**src/rtl/stc_pkg.sv**
```systemverilog
// Shared types and size helpers for the unstructured-sparse PE controller.
package stc_pkg;

    localparam int DEF_N       = 8;
    localparam int DEF_DW_DATA = 8;
    localparam int DEF_K       = 16;

    typedef enum logic [2:0] {
        IDLE,
        RUN,
        ZERO,
        DRAIN,
        WAIT_OUT
    } state_t;

    function automatic int addr_w(input int k);
        return (k > 1) ? $clog2(k) : 1;
    endfunction

    function automatic int nnz_w(input int k);
        return $clog2(k) + 1;
    endfunction

endpackage

```
**src/rtl/stc_issue_stage.sv**
```systemverilog
// One-deep issue -> PE pipeline: launches the B-row read, range-checks the column,
// and presents value, B row and the load/acc enable one cycle later.
module stc_issue_stage
    import stc_pkg::*;
#(
    parameter int N       = DEF_N,
    parameter int DW_DATA = DEF_DW_DATA,
    parameter int K       = DEF_K,
    parameter int AW      = addr_w(K)
) (
    input  logic                 clk,
    input  logic                 reset,
    input  logic                 issue,
    input  logic                 zero_op,
    input  logic                 first,
    input  logic [DW_DATA-1:0]   val,
    input  logic [AW:0]          col,
    input  logic [N*DW_DATA-1:0] b_rd_data,
    output logic                 b_rd_en,
    output logic [AW-1:0]        b_rd_addr,
    output logic                 col_oor,
    output logic [DW_DATA-1:0]   pe_A_element,
    output logic [N*DW_DATA-1:0] pe_B_row,
    output logic                 pe_load_en,
    output logic                 pe_acc_en
);

    logic               in_range;
    logic               vld_q;
    logic               first_q;
    logic               bzero_q;
    logic [DW_DATA-1:0] val_q;

    assign in_range  = col < (AW+1)'(K);
    assign b_rd_en   = issue && !zero_op && in_range;
    assign b_rd_addr = b_rd_en ? col[AW-1:0] : '0;
    assign col_oor   = issue && !zero_op && !in_range;

    // NOTE: state registers use non-blocking assignments so every flop samples pre-edge values.
    always_ff @(posedge clk or posedge reset) begin
        if (reset) begin
            vld_q   <= 1'b0;
            first_q <= 1'b0;
            bzero_q <= 1'b0;
            val_q   <= '0;
        end else begin
            vld_q <= issue;
            if (issue) begin
                val_q   <= zero_op ? '0 : val;
                first_q <= first;
                bzero_q <= zero_op || !in_range;
            end
        end
    end

    // b_rd_data is only meaningful the cycle after an in-range read, hence the gating.
    assign pe_A_element = vld_q ? val_q : '0;
    assign pe_B_row     = (vld_q && !bzero_q) ? b_rd_data : '0;
    assign pe_load_en   = vld_q && first_q;
    assign pe_acc_en    = vld_q && !first_q;

endmodule

```
**src/rtl/stc_pe_ctrl.sv**
```systemverilog
// Row sequencer for one sparse PE: accepts a row descriptor and its nonzeros,
// steers B rows into the PE, and presents the finished D row until accepted.
module stc_pe_ctrl
    import stc_pkg::*;
#(
    parameter int N       = DEF_N,
    parameter int DW_DATA = DEF_DW_DATA,
    parameter int K       = DEF_K,
    parameter int AW      = addr_w(K),
    parameter int NNZ_W   = nnz_w(K)
) (
    input  logic                 clk,
    input  logic                 reset,
    input  logic                 row_valid,
    output logic                 row_ready,
    input  logic [NNZ_W-1:0]     row_nnz,
    input  logic                 elem_valid,
    output logic                 elem_ready,
    input  logic [DW_DATA-1:0]   elem_val,
    input  logic [AW:0]          elem_col,
    output logic                 b_rd_en,
    output logic [AW-1:0]        b_rd_addr,
    input  logic [N*DW_DATA-1:0] b_rd_data,
    output logic [DW_DATA-1:0]   pe_A_element,
    output logic [N*DW_DATA-1:0] pe_B_row,
    output logic                 pe_load_en,
    output logic                 pe_acc_en,
    output logic                 out_valid,
    input  logic                 out_ready,
    output logic                 col_err
);

    state_t           state;
    state_t           state_nxt;
    logic [NNZ_W-1:0] remaining;
    logic             first;
    logic             row_hs;
    logic             elem_hs;
    logic             issue;
    logic             col_oor;

    assign row_hs  = row_valid && (state == IDLE);
    assign elem_hs = elem_valid && (state == RUN) && (remaining != '0);
    assign issue   = elem_hs || (state == ZERO);

    always_ff @(posedge clk or posedge reset) begin
        if (reset) state <= IDLE;
        else       state <= state_nxt;
    end

    // NOTE: every always_comb output gets a default first so no path can infer a latch.
    always_comb begin
        state_nxt  = state;
        row_ready  = 1'b0;
        elem_ready = 1'b0;
        out_valid  = 1'b0;
        unique case (state)
            IDLE: begin
                row_ready = !reset;
                if (row_valid) state_nxt = (row_nnz == '0) ? ZERO : RUN;
            end
            RUN: begin
                elem_ready = (remaining != '0);
                if (elem_valid && remaining == NNZ_W'(1)) state_nxt = DRAIN;
            end
            ZERO:  state_nxt = DRAIN;
            DRAIN: state_nxt = WAIT_OUT;
            WAIT_OUT: begin
                out_valid = 1'b1;
                if (out_ready) state_nxt = IDLE;
            end
            default: state_nxt = IDLE;
        endcase
    end

    always_ff @(posedge clk or posedge reset) begin
        if (reset) begin
            remaining <= '0;
            first     <= 1'b0;
            col_err   <= 1'b0;
        end else if (row_hs) begin
            remaining <= row_nnz;
            first     <= 1'b1;
            col_err   <= 1'b0;
        end else if (elem_hs) begin
            remaining <= remaining - NNZ_W'(1);
            first     <= 1'b0;
            if (col_oor) col_err <= 1'b1;
        end
    end

    // An empty row borrows the issue slot to load C_row through a zero product.
    stc_issue_stage #(
        .N       (N),
        .DW_DATA (DW_DATA),
        .K       (K),
        .AW      (AW)
    ) u_issue (
        .clk          (clk),
        .reset        (reset),
        .issue        (issue),
        .zero_op      (state == ZERO),
        .first        (first || (state == ZERO)),
        .val          (elem_val),
        .col          (elem_col),
        .b_rd_data    (b_rd_data),
        .b_rd_en      (b_rd_en),
        .b_rd_addr    (b_rd_addr),
        .col_oor      (col_oor),
        .pe_A_element (pe_A_element),
        .pe_B_row     (pe_B_row),
        .pe_load_en   (pe_load_en),
        .pe_acc_en    (pe_acc_en)
    );

endmodule

```
**config.mk**
```make
export PLATFORM = asap7
export DESIGN_NAME = stc_pe_ctrl
export DESIGN_NICKNAME = d
export VERILOG_FILES = /design/src/rtl/stc_pkg.sv /design/src/rtl/stc_issue_stage.sv /design/src/rtl/stc_pe_ctrl.sv
export SDC_FILE = /design/constraint.sdc
export NUM_CORES = 1
export LEC_CHECK = 0
export ABC_AREA = 1
export BUFFER_PORTS_ARGS = -buffer_cell BUFx2_ASAP7_75t_R
export CORE_MARGIN = 1.5
export CORE_UTILIZATION = 42
export CORNER = WC
export CTS_CLUSTER_DIAMETER = 15
export CTS_CLUSTER_SIZE = 30
export DETAILED_ROUTE_END_ITERATION = 12
export GPL_TIMING_DRIVEN = 0
export HOLD_SLACK_MARGIN = 2.0
export PLACE_DENSITY = 0.87
export SYNTH_ARGS = -nofsm -noshare
export SYNTH_HDL_FRONTEND = slang
export SYNTH_SLANG_ARGS = --single-unit
```
**constraint.sdc**
```tcl
# times in ps, capacitances in fF
create_clock -name clk -period 475 [get_ports clk]
set_clock_uncertainty 15 [all_clocks]
set_input_delay 23.75 -clock clk [delete_from_list [all_inputs] [get_ports clk]]
set_output_delay 23.75 -clock clk [all_outputs]
set_load 1 [all_outputs]
```
==> impl_table.tex, run 1 <==
\begin{tabular}{lr}
\hline
Metric & Value \\
\hline
\multicolumn{2}{l}{\textbf{Outcome}} \\
Status & completed \\
\multicolumn{2}{l}{\textbf{Placement}} \\
HPWL after detailed placement & 858 um \\
Number of input and output port buffers inserted & 169 \\
Global placement routability congestion & 0.536 \\
Placed Cells & 477 \\
\multicolumn{2}{l}{\textbf{Clock network}} \\
\# clock sinks & 21 \\
Number of buffers created by CTS & 3 \\
TritonCTS clock tree & built \\
Max H-tree Level & 1 \\
Buffer type at the clock tree root & BUFx2\_ASAP7\_75t\_R \\
Clock latency on the worst-skew pair & 73 ps \\
Number of buffers between clock root and the deepest sink & 2 \\
Clock transition at the register clock pins on the worst setup and hold paths after CTS & 62 ps \\
\multicolumn{2}{l}{\textbf{Cells and area}} \\
Number of nets at the end of the flow & 548 \\
Multi-input combinational cell area & 17.0 um2 \\
Most common cell after layout, fill and taps aside & BUFx2\_ASAP7\_75t\_R \\
Filler-free cell count of the finished design & 518 \\
Fraction of final layout cells with drive strength greater than 1 & 54.6\% \\
Flip-flop and latch area & 7.96 um2 \\
Commonest cells after routing, fill and taps aside & BUFx2\_ASAP7\_75t\_R (223), AND3x1\_ASAP7\_75t\_R (72), NAND2x1\_ASAP7\_75t\_R (22) \\
N\_diodes & 0 \\
Layout filler cell count & 356 \\
Area growth from synthesis to layout & 65.5\% \\
\multicolumn{2}{l}{\textbf{Floorplanning}} \\
Std-Cell Core Area & 63.0 um2 \\
Die span in y & 11.1 um \\
Count of pins on the block boundary & 170 \\
DIE AREA & 123 um2 \\
Num rows & 29 \\
Die X & 11.1 um \\
Starting density of the core & 43.5\% \\
\multicolumn{2}{l}{\textbf{GRT}} \\
M2 layer usage reported by global route & 18.3\% \\
Wire length of the first global-routing pass & 1490 um \\
Overflow left after global routing & 0 \\
Global route hottest layer & M3 \\
Maximum number of pins on one net before global-route repair & 22 \\
Total global-route track usage & 9.47\% \\
Global Route M3 Usage & 19.5\% \\
M4 Resource Use GR & 5.42\% \\
Via count of the first global-routing pass & 2913 \\
\multicolumn{2}{l}{\textbf{Worst hold path}} \\
Class of the most critical hold timing path & input pin to asynchronous set/reset pin \\
\multicolumn{2}{l}{\textbf{Critical path}} \\
CP startpoint kind & register \\
Depth of the worst register-to-register path & 6 \\
Flop-to-flop setup slack & 30 ps \\
Kind of critical path & register to primary output \\
Largest fanout on the critical path & 4 \\
Start point of the critical path & remaining[2] \\
Arrival time at the worst endpoint & 421 ps \\
WP data required & 436 ps \\
Launching point of the worst reg2reg path & state[0] \\
Kind of end point of the critical path & primary output \\
Reg2reg end & remaining[4] \\
\multicolumn{2}{l}{\textbf{Synth}} \\
Number of storage elements in the synthesis netlist & 21 \\
Share of synthesized area occupied by flip-flops and latches & 29.1\% \\
Mean cell area of the mapped netlist & 0.119 um2 \\
Synthesis warning total & 1 \\
Gate count after technology mapping & 230 \\
Cell variety after synth & 24 \\
Area of the mapped netlist & 27.4 um2 \\
\multicolumn{2}{l}{\textbf{Detailed routing}} \\
Post-detailed-route count of antenna-violating nets & 0 \\
Wire length per cell after detailed routing & 1.94 um \\
Wirelength, routed & 1000 um \\
Vias per cell & 5.79 \\
Number of design rule violations left after detail routing & 0 \\
Routed via count & 2999 \\
Starting DRC count in detailed routing & 67 \\
First-pass iteration count of the detailed router & 3 \\
\multicolumn{2}{l}{\textbf{Timing}} \\
Transition time at the pin with the least slew margin & 279 ps \\
Total Negative Setup Slacks & 0 ps \\
Count of final max-slew check failures & 0 \\
Final number of hold-violating endpoints & 0 \\
Max transition margin & 12.8\% \\
Final clock period utilization by the worst path & 96.7\% \\
Final critical path time including I/O delays and setup & 459 ps \\
Final number of setup-violating endpoints & 0 \\
Max Fclk & 2.18 GHz \\
\multicolumn{2}{l}{\textbf{Power}} \\
Areal power density over the cells & 8200 nW/um2 \\
Worst voltage drop across the vdd grid & 1.98 mV \\
Leak pwr & 569 nW \\
\multicolumn{2}{l}{\textbf{Job}} \\
Count of maximum capacitance violations & 0 \\
\hline
\end{tabular}
## Yosys cell counts (all sizes together)
cell type  count  area [um2]
AND3          72        6.30
NAND2         30        3.09
NOR2          24        2.27
INV           22        1.01
DFFASRHQN     21        7.96
OAI21         19        2.22
BUF           17        1.36
AOI21          8       0.933
AND2           3       0.262
AO21           3       0.262
AND4           2       0.204
NAND3          2       0.583
NOR3           1       0.292
OA21           1       0.102
OR2            1      0.0875
OR3            1      0.0875
TIEHI          1      0.0437
XNOR2          1       0.160
XOR2           1       0.160
## cell type report
class | count | share of cell area (%)
Multi-Input combinational cell | 169 | 37.5
Timing Repair Buffer | 206 | 33.2
Sequential cell | 21 | 17.6
Tap cell | 58 | 3.73
Buffer | 17 | 3.06
Inverter | 22 | 2.22
Tie cell | 21 | 2.03
Clock buffer | 3 | 0.483
Clock inverter | 1 | 0.193
## flip-flops by register name, summed over array words and instances (netlist names)
register and cells:
col_err 1, u_issue.first_q 1, first 1, u_issue.bzero_q 1
state 3, remaining 5, u_issue.val_q 8, u_issue.vld_q 1
## metal layers
layer | share of wire, % | up-vias | wire (um)
M7 | 0 | - | 0
M6 | 0 | 0 | 0
M5 | 4.9 | 0 | 49
M4 | 18 | 57 | 177
M3 | 45 | 246 | 455
M2 | 32 | 1500 | 321
M1 | - | 1196 | -
## how the worst max path moves through the flow
| stage | endpoint | slack (ps) | depth (start not counted) |
|---|---|---|---|
| final | b_rd_en | 16 | 7 |
| after global routing | b_rd_en | -2 | 7 |
| after CTS | b_rd_addr[0] | 6 | 7 |
| after detailed placement | remaining[3] | 43 | 5 |
| after global placement | remaining[2] | 48 | 5 |
| after floorplan | remaining[2] | 74 | 5 |
## cells by family after synthesis
family / synth area share (%)
AOI/OAI and AO/OA: 12.8
buffers and inverters: 8.63
other: 0.160
DFF: 29.1
xor gates and xnor gates: 1.17
and+or+nand+nor: 48.1
## timing repair
| action | 4_1_cts | 5_1_grt |
|---|---|---|
| pin swaps | 2 | 3 |
| setup buffers | 6 | 7 |
| hold buffers | 24 | 0 |
| endpoints found under the hold margin | 18 | 0 |
| endpoints found under the setup margin | 2 | 3 |
| resized for setup | 1 | 1 |
## per-stage QoR
stage / worst slack, ps / instance area, um2 / utilization [%] / power [mW] / hold slack [ps]
after floorplan: 74.2 / 28.3 / - / 0.278 / 17.7
after global placement: 48.4 / 42.3 / 67.1 / 0.333 / 45.6
after detailed placement: 42.7 / 42.3 / 67.1 / 0.337 / 46.7
after CTS: 6.12 / 44.8 / 71.1 / 0.366 / 2.34
after global routing: -1.78 / 45.3 / 71.9 / 0.389 / 5.19
final: 15.7 / 45.3 / 71.9 / 0.372 / 0.215
## critical path, stage by stage (launching register included)
cell                     delay (ps)
DFFASRHQNx1_ASAP7_75t_R         119
NAND2x2_ASAP7_75t_R              39
BUFx2_ASAP7_75t_R                43
NOR2x1_ASAP7_75t_R               27
NAND2x2_ASAP7_75t_R              31
NAND2x2_ASAP7_75t_R              25
NOR2x1_ASAP7_75t_R               27
BUFx2_ASAP7_75t_R                35
## power by group
| group | switching [mW] | total, mW | internal [mW] |
|---|---|---|---|
| logic | 0.151 | 0.267 | 0.116 |
| clock network | 0.0139 | 0.0200 | 0.00604 |
| registers | 0.0157 | 0.0844 | 0.0687 |
| total | 0.181 | 0.372 | 0.190 |
(Power assumes the default switching activity.)
==> run 2, diff against run 1 <==
Settings changed: ABC_AREA 1 to default, CORE_UTILIZATION 42 to 41.
==> run 2 against run 1 <==
  * Sequential power is 15% lower
  * Register-to-register slack hardly changed
  * Final area is 4.4% lower
  * Flip-flop and latch count stayed put
  * Largest cell class is now buffers
  * Critical path depth is 1 lower
==> impl_table.tex, run 2 <==
\begin{tabular}{lr}
\hline
Metric & Value \\
\hline
\multicolumn{2}{l}{\textbf{Detailed routing}} \\
First-pass iteration count of the detailed router & 4 (+1) \\
Vias per cell & 5.94 (+2.5\%) \\
Total routed wire length on the M2 layer & 342 um (+6.5\%) \\
Number of design rule violations left after detail routing & 0 (unchanged) \\
Routed via count & 3010 (+0.37\%) \\
M3 layer wire length in the routed design & 468 um (+2.9\%) \\
Post-detailed-route count of antenna-violating nets & 0 (unchanged) \\
Wire length per cell after detailed routing & 2.03 um (+4.7\%) \\
Starting DRC count in detailed routing & 115 (+72\%) \\
DR WL M4 & 157 um (-11\%) \\
Wirelength, routed & 1030 um (+2.5\%) \\
\multicolumn{2}{l}{\textbf{Critical path}} \\
CP startpoint kind & register \\
Largest fanout on the critical path & 7 (+3) \\
Arrival time at the worst endpoint & 425 ps (+5 ps) \\
Kind of end point of the critical path & primary output \\
WP data required & 436 ps (about the same) \\
Kind of critical path & register to primary output \\
\multicolumn{2}{l}{\textbf{Power}} \\
Clk network pwr share & 8.3\% (+2.9 points) \\
Leak pwr & 546 nW (-4.2\%) \\
Worst voltage drop across the vdd grid & 2.20 mV (+11\%) \\
Part of the power in registers & 24.0\% (+1.3 points) \\
Areal power density over the cells & 6930 nW/um2 (-16\%) \\
Logic gate share of total power & 67.7\% (-4.2 points) \\
Switching share of power & 40.1\% (-8.5 points) \\
Int Pwr & 179 uW (-5.9\%) \\
Sw Pwr & 120 uW (-33\%) \\
\multicolumn{2}{l}{\textbf{GRT}} \\
Wire length of the first global-routing pass & 1470 um (-1.4\%) \\
Via count of the first global-routing pass & 2765 (-5.1\%) \\
Overflow left after global routing & 0 (unchanged) \\
Maximum number of pins on one net before global-route repair & 23 (+4.5\%) \\
Total global-route track usage & 10.1\% (+0.67 points) \\
\multicolumn{2}{l}{\textbf{Timing}} \\
Final clock period utilization by the worst path & 97.7\% (+0.98 points) \\
Count of final max-slew check failures & 0 (unchanged) \\
Worst path setup slack after routing & 11.0 ps (-4.65 ps) \\
Final number of hold-violating endpoints & 0 (unchanged) \\
Transition time at the pin with the least slew margin & 283 ps (+3.83 ps) \\
Final number of setup-violating endpoints & 0 (unchanged) \\
Max transition margin & 11.6\% (-1.2 points) \\
Final critical path time including I/O delays and setup & 464 ps (+4.65 ps) \\
Total Negative Setup Slacks & 0 ps (unchanged) \\
Max Fclk & 2.16 GHz (-1.0\%) \\
\multicolumn{2}{l}{\textbf{Floorplanning}} \\
Count of pins on the block boundary & 170 (unchanged) \\
Die span in y & 10.8 um (-2.5\%) \\
Num rows & 28 (-3.4\%) \\
Die X & 10.8 um (-2.5\%) \\
Starting density of the core & 42.4\% (-1.1 points) \\
DIE AREA & 117 um2 (-4.9\%) \\
Std-Cell Core Area & 58.8 um2 (-6.7\%) \\
\multicolumn{2}{l}{\textbf{Placement}} \\
Placement-stage cell area & 39.8 um2 (-5.9\%) \\
Worst setup slack before clock tree synthesis & 34.1 ps (-8.62 ps) \\
HPWL after detailed placement & 850 um (-0.93\%) \\
Global placement routability congestion & 0.566 (+5.6\%) \\
Number of input and output port buffers inserted & 169 (unchanged) \\
\multicolumn{2}{l}{\textbf{Synth}} \\
Area of the mapped netlist & 24.9 um2 (-8.9\%) \\
Area contributors post-synth & DFFASRHQNx1\_ASAP7\_75t\_R (32\%), AND3x1\_ASAP7\_75t\_R (28\%), NOR2x1\_ASAP7\_75t\_R (6.0\%), BUFx2\_ASAP7\_75t\_R (5.8\%), INVx1\_ASAP7\_75t\_R (4.4\%) \\
Mean cell area of the mapped netlist & 0.113 um2 (-4.8\%) \\
Most frequent cells after synthesis & AND3x1\_ASAP7\_75t\_R (79), INVx1\_ASAP7\_75t\_R (25), DFFASRHQNx1\_ASAP7\_75t\_R (21), BUFx2\_ASAP7\_75t\_R (20), NOR2x1\_ASAP7\_75t\_R (17) \\
Gate count after technology mapping & 220 (-4.3\%) \\
Area share of the largest cell type after synthesis & 31.9\% (+2.9 points) \\
Number of storage elements in the synthesis netlist & 21 (unchanged) \\
Async set or reset register ratio after synthesis & 100\% (unchanged) \\
Dominant cell by count in the synthesized netlist & AND3x1\_ASAP7\_75t\_R \\
Share of synthesized area occupied by flip-flops and latches & 31.9\% (+2.9 points) \\
Most common flop cell mapped by yosys & DFFASRHQNx1\_ASAP7\_75t\_R \\
Synthesis warning total & 1 (unchanged) \\
Cell taking the most area after synthesis & DFFASRHQNx1\_ASAP7\_75t\_R \\
Cell variety after synth & 25 (+4.2\%) \\
\multicolumn{2}{l}{\textbf{Clock network}} \\
Number of buffers created by CTS & 3 (unchanged) \\
Clock transition at the register clock pins on the worst setup and hold paths after CTS & 60 ps (-2 ps) \\
Buffer type at the clock tree root & BUFx2\_ASAP7\_75t\_R \\
Max H-tree Level & 1 (unchanged) \\
Clock latency on the worst-skew pair & 72 ps (about the same) \\
\# clock sinks & 21 (unchanged) \\
Number of buffers between clock root and the deepest sink & 2 (unchanged) \\
TritonCTS clock tree & built \\
\multicolumn{2}{l}{\textbf{Cells and area}} \\
N\_diodes & 0 (unchanged) \\
Fraction of final layout cells with drive strength greater than 1 & 56.3\% (+1.8 points) \\
Final design instance area without fill & 43.3 um2 (-4.4\%) \\
Commonest cells after routing, fill and taps aside & BUFx2\_ASAP7\_75t\_R (223), AND3x1\_ASAP7\_75t\_R (79), INVx1\_ASAP7\_75t\_R (25), DFFASRHQNx1\_ASAP7\_75t\_R (21), TIEHIx1\_ASAP7\_75t\_R (21) \\
Most common cell after layout, fill and taps aside & BUFx2\_ASAP7\_75t\_R \\
Layout filler cell count & 351 (-1.4\%) \\
Number of nets at the end of the flow & 539 (-1.6\%) \\
Registers with the highest flip-flop counts & u\_issue.val\_q x8, remaining x5, state x3 \\
Max FFs per register & 8 (unchanged) \\
Biggest register & u\_issue.val\_q \\
Area growth from synthesis to layout & 73.7\% \\
\multicolumn{2}{l}{\textbf{Worst hold path}} \\
Class of the most critical hold timing path & input pin to asynchronous set/reset pin \\
\multicolumn{2}{l}{\textbf{Job}} \\
Count of maximum capacitance violations & 0 (unchanged) \\
\multicolumn{2}{l}{\textbf{Outcome}} \\
Status & completed \\
\hline
\end{tabular}
[run 2: cell count changes in the layout (fill, tap and decap cells not counted), sizes merged, moves of 3 or more]
cell,delta
OAI21,-15
BUF,+11
AND2,+5
NAND2,-26
AO21,+9
OR3,+3
AOI21,-7
OA211,+4
AND3,+7
NOR2,-7
[run 2: path summary, 6_finish.rpt]
check                      depth (start not counted)  slack, ps                to         start
setup / recovery                                   6         11      b_rd_addr[2]  remaining[4]
setup reg to reg                                   7         30      remaining[2]  remaining[4]
hold reg to reg                                    1         63   u_issue.first_q         first
min in group clk                                   5          9          state[2]     out_ready
max in group asynchronous                          2        384      remaining[3]         reset
hold / removal                                     2        0.8  u_issue.val_q[5]         reset
[run 2: area by class of cell]
class / instances / area, um2 / area share (%)
plain buffers: 26 / 2.32 / 5.35
clock buffers: 4 / 0.423 / 0.976
inverters: 25 / 1.09 / 2.52
multi-input cells: 147 / 13.9 / 32.0
flip-flops and latches: 21 / 7.96 / 18.4
well taps: 56 / 1.63 / 3.77
tie cells: 21 / 0.919 / 2.12
repair buffers: 207 / 15.1 / 34.8
[run 2: stage by stage]
| step | util (%) | std cells | total power, mW | hold WS, ps |
|---|---|---|---|---|
| after floorplan | - | 240 | 0.202 | 19.3 |
| after global placement | 67.6 | 465 | 0.257 | 45.3 |
| after detailed placement | 67.6 | 465 | 0.260 | 45.7 |
| after CTS | 72.3 | 500 | 0.294 | 3.26 |
| after global routing | 73.7 | 507 | 0.312 | 4.28 |
| final | 73.7 | 507 | 0.300 | 0.829 |
[run 2: timing repair]
action,CTS,global route
gates resized for setup,2,8
setup buffers,5,5
hold buffers,26,2
pin swaps,0,4
hold endpoints to repair,15,2
setup endpoints to repair,54,54
[run 2: cells by family after synthesis]
logic type / Yosys count / synth area share (%)
and+or+nand+nor: 120 / 43.0
other: 1 / 0.175
xor gates and xnor gates: 1 / 0.643
buffers and inverters: 51 / 13.2
DFF: 21 / 31.9
AOI/OAI and AO/OA: 26 / 11.1
[run 2: worst max-delay path, cell delays in order, from the launching register on]
cell and delay [ps]:
DFFASRHQNx1_ASAP7_75t_R 110, AND5x2_ASAP7_75t_R 60, OR4x1_ASAP7_75t_R 61, BUFx6f_ASAP7_75t_R 34
NOR2x2_ASAP7_75t_R 25, AND2x2_ASAP7_75t_R 35, BUFx2_ASAP7_75t_R 27
[run 2: routing by layer]
metal / vias to the layer above / track usage [%] / share of wire, %
M1: 1183 / - / -
M2: 1443 / 21.3 / 33
M3: 299 / 20.6 / 45
M4: 85 / 3.93 / 15
M5: 0 / 3.41 / 5.9
M6: 0 / 0 / 0
M7: - / 0 / 0
[run 2: power groups by stage]
stage / sequential, mW / clock [mW] / combinational [mW]
floorplan: 0.0749 / 0 / 0.127
global placement: 0.0764 / 0 / 0.181
detailed placement: 0.0769 / 0 / 0.183
CTS: 0.0711 / 0.0251 / 0.198
global route: 0.0733 / 0.0263 / 0.213
finish: 0.0721 / 0.0249 / 0.203
==> run 3, diff against run 2 <==
Settings changed: CTS_BUF_LIST from default to BUFx2_ASAP7_75t_R BUFx4_ASAP7_75t_R BUFx8_ASAP7_75t_R.
==> run 3 against run 2 <==
  * Global-route usage is essentially flat
  * Non-clock buffer count did not move
  * Core utilization fell by 0.25 points
  * Combinational power barely moved
  * Routed wire length hardly changed
  * Sequential share of layout area increased by 0.062 points
  * Maximum frequency increased by 0.25%
  * Sequential power about the same
  * Critical path depth did not move
  * Register-to-register slack improved by 2 ps
  * First-iteration DRC count shrank 11%
  * Largest cell class unchanged
  * Largest power group unchanged
==> impl_table.tex, run 3 (synthesis results as in run 2) <==
\begin{tabular}{lr}
\hline
Metric & Value \\
\hline
\multicolumn{2}{l}{\textbf{Clock network}} \\
Number of buffers created by CTS & 3 (unchanged) \\
Number of buffers between clock root and the deepest sink & 2 (unchanged) \\
Buffer type at the clock tree root & BUFx2\_ASAP7\_75t\_R \\
\# clock sinks & 21 (unchanged) \\
Clock transition at the register clock pins on the worst setup and hold paths after CTS & 61 ps (about the same) \\
Max H-tree Level & 1 (unchanged) \\
Clock latency on the worst-skew pair & 72 ps (about the same) \\
TritonCTS clock tree & built \\
\multicolumn{2}{l}{\textbf{Detailed routing}} \\
Vias per cell & 5.98 (+0.73\%) \\
Routed via count & 3032 (+0.73\%) \\
M3 layer wire length in the routed design & 467 um (-0.21\%) \\
First-pass iteration count of the detailed router & 3 (-1) \\
DR WL M4 & 146 um (-7.0\%) \\
Number of design rule violations left after detail routing & 0 (unchanged) \\
Starting DRC count in detailed routing & 102 (-11\%) \\
Wirelength, routed & 1030 um (about the same) \\
Wire length per cell after detailed routing & 2.03 um (about the same) \\
Post-detailed-route count of antenna-violating nets & 0 (unchanged) \\
Highest layer used for signal routing & M5 \\
Total routed wire length on the M2 layer & 354 um (+3.5\%) \\
\multicolumn{2}{l}{\textbf{Timing}} \\
Final number of setup-violating endpoints & 0 (unchanged) \\
Worst path setup slack after routing & 12.2 ps (+1.15 ps) \\
Final critical path time including I/O delays and setup & 463 ps (-1.15 ps) \\
Max Fclk & 2.16 GHz (+0.25\%) \\
Transition time at the pin with the least slew margin & 283 ps (-0.0539 ps) \\
Max transition margin & 11.6\% (+0.017 points) \\
Count of final max-slew check failures & 0 (unchanged) \\
Final clock period utilization by the worst path & 97.4\% (-0.24 points) \\
Final number of hold-violating endpoints & 0 (unchanged) \\
\multicolumn{2}{l}{\textbf{Critical path}} \\
WP data required & 436 ps (about the same) \\
Flop-to-flop setup slack & 31 ps (+2 ps) \\
Critical Path, Cell by Cell & AND5x2, OR4x1, BUFx6f, NOR2x2, AND2x2, BUFx2 \\
Arrival time at the worst endpoint & 424 ps (about the same) \\
Largest incremental delay on the critical path & 113 ps (+3 ps) \\
Kind of end point of the critical path & primary output \\
Critical Path Slowest Stage Cell & DFFASRHQNx1\_ASAP7\_75t\_R \\
Top delay family on crit path & simple AND/OR/NAND/NOR gates \\
CP startpoint kind & register \\
Bufs and invs on worst path & 2 (unchanged) \\
Kind of critical path & register to primary output \\
Largest fanout on the critical path & 7 (unchanged) \\
\multicolumn{2}{l}{\textbf{Cells and area}} \\
Most common cell after layout, fill and taps aside & BUFx2\_ASAP7\_75t\_R \\
Max FFs per register & 8 (unchanged) \\
N\_diodes & 0 (unchanged) \\
Final design instance area without fill & 43.2 um2 (-0.34\%) \\
Filler-free cell count of the finished design & 507 (unchanged) \\
Commonest cells after routing, fill and taps aside & BUFx2\_ASAP7\_75t\_R (223), AND3x1\_ASAP7\_75t\_R (79), INVx1\_ASAP7\_75t\_R (25), DFFASRHQNx1\_ASAP7\_75t\_R (21), TIEHIx1\_ASAP7\_75t\_R (21) \\
Number of nets at the end of the flow & 539 (unchanged) \\
Fraction of final layout cells with drive strength greater than 1 & 56.3\% (unchanged) \\
Biggest register & u\_issue.val\_q \\
Fin util & 73.4\% (-0.25 points) \\
Area growth from synthesis to layout & 73.2\% \\
Registers with the highest flip-flop counts & u\_issue.val\_q x8, remaining x5, state x3 \\
\multicolumn{2}{l}{\textbf{GRT}} \\
Maximum number of pins on one net before global-route repair & 23 (unchanged) \\
Overflow left after global routing & 0 (unchanged) \\
Total global-route track usage & 10.2\% (+0.031 points) \\
Wire length of the first global-routing pass & 1470 um (about the same) \\
Via count of the first global-routing pass & 2769 (+0.14\%) \\
\multicolumn{2}{l}{\textbf{Placement}} \\
Worst setup slack before clock tree synthesis & 34.1 ps (unchanged) \\
Placed Cells & 465 (unchanged) \\
Number of input and output port buffers inserted & 169 (unchanged) \\
HPWL after detailed placement & 850 um (unchanged) \\
Placement-stage cell area & 39.8 um2 (unchanged) \\
Global placement routability congestion & 0.566 (unchanged) \\
\multicolumn{2}{l}{\textbf{Floorplanning}} \\
Die X & 10.8 um (unchanged) \\
Num rows & 28 (unchanged) \\
Std-Cell Core Area & 58.8 um2 (unchanged) \\
DIE AREA & 117 um2 (unchanged) \\
Count of pins on the block boundary & 170 (unchanged) \\
Die span in y & 10.8 um (unchanged) \\
Starting density of the core & 42.4\% (unchanged) \\
\multicolumn{2}{l}{\textbf{Power}} \\
Post-layout power & 293 uW (-2.2\%) \\
Worst voltage drop across the vdd grid & 1.89 mV (-14\%) \\
Leak pwr & 542 nW (-0.65\%) \\
Areal power density over the cells & 6800 nW/um2 (-1.9\%) \\
\multicolumn{2}{l}{\textbf{Outcome}} \\
Status & completed \\
\multicolumn{2}{l}{\textbf{Job}} \\
Count of maximum capacitance violations & 0 (unchanged) \\
\multicolumn{2}{l}{\textbf{Worst hold path}} \\
Class of the most critical hold timing path & input pin to asynchronous set/reset pin \\
\hline
\end{tabular}
## run 3: cell types whose count changed in the layout (fill, tap and decap cells not counted), sizes merged
cell	delta
BUF	-1
INV	+1
## run 3: layout make-up
class / instances / area, um2
fillers: 353 / 15.6
repair buffers: 207 / 15.1
multi-input cells: 147 / 13.9
flip-flops and latches: 21 / 7.96
plain buffers: 26 / 2.32
well taps: 56 / 1.63
inverters: 25 / 1.09
tie cells: 21 / 0.919
clock buffers: 3 / 0.219
clock inverters: 1 / 0.0583
## run 3: through the flow
step                hold WS, ps  TNS (ps)
global route               4.29     -4.04
floorplan                  19.3         0
global placement           45.3         0
detailed placement         45.7         0
CTS                        2.56         0
finish                    0.534         0
## run 3: power breakdown
group	leakage, nW	internal [mW]	switching, mW
registers	50.5	0.0614	0.0106
logic	488	0.106	0.0966
clock network	3.54	0.00557	0.0130
## run 3: final timing paths
check                              endpoint  cells past startpoint    startpoint
setup / recovery               b_rd_addr[3]                      6  remaining[1]
setup reg to reg               remaining[2]                      7  remaining[1]
hold / removal             u_issue.val_q[5]                      2         reset
hold reg to reg             u_issue.first_q                      1         first
max in group asynchronous      remaining[3]                      2         reset
min in group clk                   state[2]                      5     out_ready
## run 3: repair_timing
item | CTS | global route
hold buffers | 26 | 2
setup buffers | 5 | 5
pin swaps | 0 | 5
setup endpoints to repair | 54 | 54
resized for setup | 2 | 8
hold endpoints to repair | 15 | 2
## run 3: per-layer routing
layer	vias up	global-route usage [%]
M7	-	0
M6	0	0
M5	0	3.63
M4	88	3.93
M3	291	20.6
M2	1470	21.3
M1	1183	-
## run 3: worst reg2reg max path, delay by kind of cell (launching register included)
family | cells | stage delay, ps
simple gates | 3 | 162
buf+inv | 3 | 98
compound gates | 1 | 56
flops | 1 | 113
